**src/rtl/bin2bcd_seq.sv**
```systemverilog
// Sequential binary-to-BCD converter using shift-add-3, one bit per clock.
// Feeds per-digit 7-segment decoders; lz_mask supports leading-zero blanking.
module bin2bcd_seq #(
    parameter int WIDTH  = 16,
    parameter int DIGITS = 5
) (
    input  logic                  clk,
    input  logic                  rst_n,
    input  logic                  start,
    input  logic [WIDTH-1:0]      bin,
    output logic                  busy,
    output logic                  done,
    output logic [4*DIGITS-1:0]   bcd,
    output logic [DIGITS-1:0]     lz_mask,
    output logic                  ovf
);

    localparam int CW = $clog2(WIDTH + 1);
    localparam int BW = 4 * DIGITS;

    localparam logic [0:0] S_IDLE  = 1'b0;
    localparam logic [0:0] S_SHIFT = 1'b1;

    localparam logic [CW-1:0]     LAST   = CW'(WIDTH - 1);
    localparam logic [DIGITS-1:0] LZ_RST = {DIGITS{1'b1}} << 1;

    logic [0:0]        state_q, state_d;
    logic [WIDTH-1:0]  shreg_q, shreg_d;
    logic [BW-1:0]     scratch_q, scratch_d;
    logic              sticky_q, sticky_d;
    logic [CW-1:0]     cnt_q, cnt_d;
    logic              done_q, done_d;
    logic [BW-1:0]     bcd_q, bcd_d;
    logic [DIGITS-1:0] lz_q, lz_d;
    logic              ovf_q, ovf_d;

    logic [BW-1:0]     adj;
    logic [BW-1:0]     scratch_sh;
    logic [WIDTH-1:0]  shreg_sh;
    logic              shift_out;
    logic [DIGITS-1:0] lz_calc;
    logic              all_zero;

    // Add-3 correction per digit, then one-bit shift of {scratch, shreg}.
    always_comb begin
        adj = scratch_q;
        for (int i = 0; i < DIGITS; i++) begin
            if (scratch_q[4*i +: 4] >= 4'd5)
                adj[4*i +: 4] = scratch_q[4*i +: 4] + 4'd3;
        end
        shift_out  = adj[BW-1];
        scratch_sh = {adj[BW-2:0], shreg_q[WIDTH-1]};
        shreg_sh   = shreg_q << 1;
    end

    // Leading-zero mask: digit i masked when it and all higher digits are 0.
    always_comb begin
        lz_calc  = '0;
        all_zero = 1'b1;
        for (int i = DIGITS - 1; i >= 1; i--) begin
            all_zero   = all_zero & (scratch_sh[4*i +: 4] == 4'd0);
            lz_calc[i] = all_zero;
        end
    end

    // Next-state logic: accept in IDLE, shift WIDTH times, publish result.
    always_comb begin
        state_d   = state_q;
        shreg_d   = shreg_q;
        scratch_d = scratch_q;
        sticky_d  = sticky_q;
        cnt_d     = cnt_q;
        done_d    = 1'b0;
        bcd_d     = bcd_q;
        lz_d      = lz_q;
        ovf_d     = ovf_q;
        case (state_q)
            S_IDLE: begin
                if (start) begin
                    shreg_d   = bin;
                    scratch_d = '0;
                    sticky_d  = 1'b0;
                    cnt_d     = '0;
                    state_d   = S_SHIFT;
                end
            end
            S_SHIFT: begin
                scratch_d = scratch_sh;
                shreg_d   = shreg_sh;
                sticky_d  = sticky_q | shift_out;
                cnt_d     = cnt_q + CW'(1);
                if (cnt_q == LAST) begin
                    bcd_d   = scratch_sh;
                    ovf_d   = sticky_q | shift_out;
                    lz_d    = lz_calc;
                    done_d  = 1'b1;
                    state_d = S_IDLE;
                end
            end
            default: state_d = S_IDLE;
        endcase
    end

    // State and output registers; async reset aborts any conversion.
    always_ff @(posedge clk or negedge rst_n) begin
        if (!rst_n) begin
            state_q   <= S_IDLE;
            shreg_q   <= '0;
            scratch_q <= '0;
            sticky_q  <= 1'b0;
            cnt_q     <= '0;
            done_q    <= 1'b0;
            bcd_q     <= '0;
            lz_q      <= LZ_RST;
            ovf_q     <= 1'b0;
        end else begin
            state_q   <= state_d;
            shreg_q   <= shreg_d;
            scratch_q <= scratch_d;
            sticky_q  <= sticky_d;
            cnt_q     <= cnt_d;
            done_q    <= done_d;
            bcd_q     <= bcd_d;
            lz_q      <= lz_d;
            ovf_q     <= ovf_d;
        end
    end

    assign busy    = (state_q == S_SHIFT);
    assign done    = done_q;
    assign bcd     = bcd_q;
    assign lz_mask = lz_q;
    assign ovf     = ovf_q;

endmodule

```
**config.mk**
```make
export PLATFORM = asap7
export DESIGN_NAME = bin2bcd_seq
export DESIGN_NICKNAME = d
export VERILOG_FILES = /design/src/rtl/bin2bcd_seq.sv
export SDC_FILE = /design/constraint.sdc
export NUM_CORES = 1
export LEC_CHECK = 0
export BUFFER_PORTS_ARGS = -buffer_cell BUFx4_ASAP7_75t_R
export CAP_MARGIN = 5
export CORE_MARGIN = 0.5
export CORE_UTILIZATION = 55
export CORNER = WC
export CTS_CLUSTER_SIZE = 8
export DETAILED_ROUTE_END_ITERATION = 12
export GPL_TIMING_DRIVEN = 0
export PLACE_DENSITY = 0.85
export SETUP_SLACK_MARGIN = 50.0
export SYNTH_ARGS = -nofsm -noshare
export SYNTH_HDL_FRONTEND = slang
export SYNTH_SLANG_ARGS = --single-unit
```
**constraint.sdc**
```tcl
# times in ps, capacitances in fF
create_clock -name clk -period 594 [get_ports clk]
set_clock_uncertainty 20 [all_clocks]
set_input_delay 29.7 -clock clk [delete_from_list [all_inputs] [get_ports clk]]
set_output_delay 29.7 -clock clk [all_outputs]
set_load 0.5 [all_outputs]
```
## Yosys cells after proc, flatten, opt, wreduce, memory -nomap -nowiden

Index checks and enable logic that the tools add are counted.

- Input bits: 19
- Logic and storage cells: 50
- Output and inout bits: 28
- Register bits after elaboration: 69

- Muxes and demuxes: 18
- Bitwise gates (word level): 5
- Order comparisons: 5
- Eq/ne operators: 2
- Reduce and logical (&&, ||, !) cells: 5
- $add $sub $neg: 6

Operator list:

| kind | number |
|---|---|
| 20-bit case mux with 2 select lines | 1 |
| 16-bit case mux with 2 select lines | 1 |
| 4-bit by 2-bit adder with 4-bit output (second input constant) | 5 |
| 4-bit by 3-bit greater-or-equal comparator with 1-bit output (second input constant) | 5 |
| 20-bit two-way mux | 1 |
| 4-bit two-way mux | 5 |
| 4-bit logical NOT | 4 |
| 16-bit two-way mux | 1 |
| 5-bit case mux with 2 select lines | 1 |
| 5-bit by 1-bit adder with 5-bit output (second input constant) | 1 |
| 5-bit by 4-bit == test with 1-bit output (second input constant) | 1 |
| 1-bit two-way mux | 5 |
| 5-bit two-way mux | 1 |
| 1-bit case mux with 2 select lines | 2 |
| 1-bit AND | 3 |
| 2-bit inequality test (second input constant) | 1 |
| 2-bit AND reduction | 1 |
| 1-bit inverter | 1 |
| 1-bit bitwise OR | 1 |

## Depth between registers and ports, before layout

- Word-level depth: 6
- Depth in mapped cells: 6
- Depth with buffers taken out: 6

## Least setup slack after synthesis

No wires, ideal clock.

- Kind: register -> register
- Start point: register scratch_q[10]
- End point: register lz_q[1], in the netlist lz_mask[1]
- Path buffers: 0
- Stages on the path, launching flop included: 6
- Setup slack: 166.1 ps
- Period minus slack after synthesis: 427.9 ps
- Library setup time: 39.2 ps
- Arrival: 368.7 ps
- Cell sequence: DFFASRHQNx1 -> AO21x1 -> XOR2x2 -> OR4x1 -> OR5x1 -> OAI22x1

- Cells in the longest elaborated chain, start to end: 6

RTL lines:

| element | line | source |
|---|---|---|
| start: declaration | 29 | `logic [BW-1:0] scratch_q, scratch_d;` |
| start signal: assignment | 119 | `scratch_q <= scratch_d;` |
| 4-bit by 2-bit adder with 4-bit output or 4-bit by 3-bit greater-or-equal comparator with 1-bit output (tied branches) | 49, 48 |  |
| 4-bit two-way mux * | 48 | `if (scratch_q[4*i +: 4] >= 4'd5)` |
| 4-bit logical NOT | 61 | `all_zero = all_zero & (scratch_sh[4*i +: 4] == 4'd0);` |
| 1-bit AND | 61 |  |
| 1-bit AND * (2 in a row) | 61 |  |
| end signal: assignment | 124 | `lz_q <= lz_d;` |
| end: declaration | 34 | `logic [DIGITS-1:0] lz_q, lz_d;` |

Mark *: on every way between the ends. The rest lies on a longest branch, timed or not.
A chain may end at the register's enable or synchronous reset.

## Worst setup path in the final report

- Start point: register cnt_q[0]
- End point: register bcd_q[7], in the netlist bcd[7]

- Cells in the longest elaborated chain, start to end: 2

RTL lines:

| element | line | source |
|---|---|---|
| start: declaration | 31 | `logic [CW-1:0] cnt_q, cnt_d;` |
| start signal: assignment | 121 | `cnt_q <= cnt_d;` |
| 5-bit by 4-bit == test with 1-bit output | 92 | `if (cnt_q == LAST) begin` |
| 2-bit AND reduction (no source line) | -- |  |
| end signal: assignment | 113 | `bcd_q <= '0;` |
| end signal: assignment | 123 | `bcd_q <= bcd_d;` |
| end: declaration | 33 | `logic [BW-1:0] bcd_q, bcd_d;` |

Every way passes these cells.

==> impl_metrics.csv <==
group,metric,value,unit
status,status,"finished clean",
setup_path,arrival,519,ps
clock_tree,clkTransAtPathRegs,51,ps
timing,tightestPinTransition,155,ps
power,leakagePower,653,nW
clock_tree,clockBufferDepth,2,
clock_tree,clock-sinks,69,
placement,port_buffers,44,
global_routing,grt_max_degree,66,
clock_tree,cts_buffers,9,
timing,setup_ws,124,ps
clock_tree,htreeDepth,3,
yosys,synth_cell_types,27,
layout,drive_above_1_share,36.1,%
min_path,hold_class,"in -> reg",
clock_tree,cts_tree,"built",
die,die_w,10.8,um
timing,fmax,2130,MHz
die,die_height,10.8,um
yosys,syn_area_per_cell,0.145,um^2
min_path,hold_start,"bin[2]",
timing,period_share,79.2,%
timing,finalSetupTns,0,ps
routing,drc,0,
power,power.total,0.578,mW
clock_tree,clk_latency,99,ps
flow_run,cap_violations,0,
placement,pre_cts_slack,134,ps
die,rows,36,
setup_path,reg2reg_from,"cnt_q[0]",
die,pin_count,47,
clock_tree,cts_root_buf,"BUFx2",
timing,finalHoldViolations,0,
layout,diodes,0,
die,die_area,116,um^2
die,core,94.5,um^2
routing,drtIter0Drc,125,
global_routing,gr-total-overflow,0,
yosys,synth_cells,362,
timing,setup_viol,0,
global_routing,grtUsageTotal,11.5,%
yosys,yosysSeqAreaShare,49.9,%
layout,nets,540,
setup_path,crit_path_max_fanout,10,
routing,vias,3925,
die,start_util,55.5,%
yosys,post_synth_instance_area,52.4,um^2
yosys,synth_warnings,1,
power,power_density,8700,nW/um^2
routing,routedWlPerCell,1.65,um
setup_path,path_class,"reg -> reg",
global_routing,grt_pass1_vias,3625,
global_routing,grt_pass1_wl,1650,um
yosys,ys_ff_latch,69,
timing,rsz0062_at_grt,"false",
routing,postRouteAntennaNets,0,
setup_path,crit_path_start,"cnt_q[0]",
timing,drv_slew,0,
timing,fin_hold_ws,6.39,ps
placement,globalplace.congestion,0.539,
timing,finalCriticalPeriod,470,ps
setup_path,worstSetupEndpointType,"flop",
setup_path,critPathRequiredTime,642,ps
placement,dp_hpwl,666,um
routing,viasPerCell,6.56,
power,ir_drop,2850,uV
timing,max_slew_margin,51.6,%
setup_path,start_kind,"flop",
layout,area_growth,26.7,%
routing,first_pass_iters,4,
routing,wl,988,um
## synth_stat cells
library cell | number | share of area [%]
DFFASRHQNx1 | 69 | 50
INVx1 | 44 | 3.7
AO21x1 | 37 | 6.2
NAND2x1 | 33 | 5.5
OA21x2 | 30 | 5.8
BUFx2 | 25 | 3.5
OAI21x1 | 22 | 4.9
AOI21x1 | 18 | 4.0
OA211x2 | 18 | 4.0
AND3x1 | 17 | 2.8
OR3x1 | 9 | 1.5
OR2x2 | 8 | 1.3
NOR2x1 | 7 | 1.2
OAI22x1 | 4 | 1.1
AND2x2 | 3 | 0.50
XNOR2x2 | 3 | 0.92
XOR2x2 | 3 | 0.92
OR4x1 | 2 | 0.39
OR5x1 | 2 | 0.44
AND4x1 | 1 | 0.19
AO32x1 | 1 | 0.22
BUFx3 | 1 | 0.17
BUFx6f | 1 | 0.28
INVx2 | 1 | 0.11
NAND2x2 | 1 | 0.28
TIEHIx1 | 1 | 0.083
TIELOx1 | 1 | 0.083
## through the flow
stage,cell area (um^2),utilization [%],instances
floorplan,55.4,-,430
global placement,62.0,65.6,546
detailed placement,62.0,65.6,546
CTS,66.2,70.1,595
global route,66.4,70.3,598
finish,66.4,70.3,598
## worst max-delay path, stage by stage (launching register included)
cell and delay (ps):
DFFASRHQNx1 134, OR4x1 79, NOR2x1 33, NAND2x2 33
INVx2 47, BUFx3 56, OA21x2 38
## cells by family after synthesis
family	share of synthesized area, %
AOI/OAI and AO/OA	26.3
DFF	49.9
xor gates and xnor gates	1.84
other	0.167
and+or+nand+nor	14.2
buffers and inverters	7.70
## area by class of cell
cell class	count	area, um^2
tie cells	70	3.06
fillers	476	28.1
well taps	72	2.10
inverters	45	1.98
flip-flops and latches	69	26.2
repair buffers	80	7.22
plain buffers	27	2.06
clock inverters	1	0.102
multi-input cells	219	22.1
clock buffers	15	1.59
## sequential cells by signal, summed over array words and instances, names as in the netlist
register   cells
ovf            1
scratch_q     20
done           1
busy           1
bcd           20
lz_mask        4
cnt_q          5
shreg_q       16
sticky_q       1
## cells in the final DEF (no fill, tap or decap), types with 2 or more instances in the layout
master | netlist | final
XOR2x2 | 3 | 3
OAI22x1 | 4 | 4
OA21x2 | 30 | 30
AND3x1 | 17 | 17
TIEHIx1 | 1 | 69
OA211x2 | 18 | 18
INVx1 | 44 | 44
NAND2x1 | 33 | 33
OR5x1 | 2 | 2
BUFx10 | 0 | 3
OAI21x1 | 22 | 22
NOR2x1 | 7 | 7
BUFx8 | 0 | 2
DFFASRHQNx1 | 69 | 69
AOI21x1 | 18 | 18
BUFx4 | 0 | 44
AND2x2 | 3 | 3
BUFx2 | 25 | 71
AO21x1 | 37 | 37
OR4x1 | 2 | 2
XNOR2x2 | 3 | 3
OR2x2 | 8 | 8
OR3x1 | 9 | 9
## power breakdown
part	switching, mW	internal [mW]	total, mW
Combinational	0.130	0.156	0.286
Sequential	0.0411	0.177	0.218
Clock	0.0377	0.0362	0.0739
Total	0.208	0.369	0.578
## what timing repair did
action / 4_1_cts / 5_1_grt
hold buffers: 33 / 3
endpoints found under the hold margin: 85 / 3
endpoints found under the setup margin: 0 / 0
setup buffers: 0 / 0
## worst paths after layout
kind,cells past startpoint,endpoint,slack (ps)
min reg2reg,1,shreg_q[14],51
min,5,shreg_q[2],6
max in group asynchronous,6,shreg_q[0],450
max reg2reg,6,bcd[7],124
max,6,bcd[7],124
min in group asynchronous,6,lz_mask[3],19
## layer usage
layer | vias up | part of all wire (%) | track usage [%] | routed length (um)
M4 | 37 | 11 | 2.12 | 107
M1 | 1455 | - | - | -
M5 | 2 | 2.4 | 3.68 | 24
M6 | 0 | 0 | 0 | 0
M7 | - | 0 | 0 | 0
M2 | 2145 | 34 | 26.3 | 331
M3 | 286 | 53 | 24.3 | 524
Note: power is estimated with default switching activity, not from simulation.
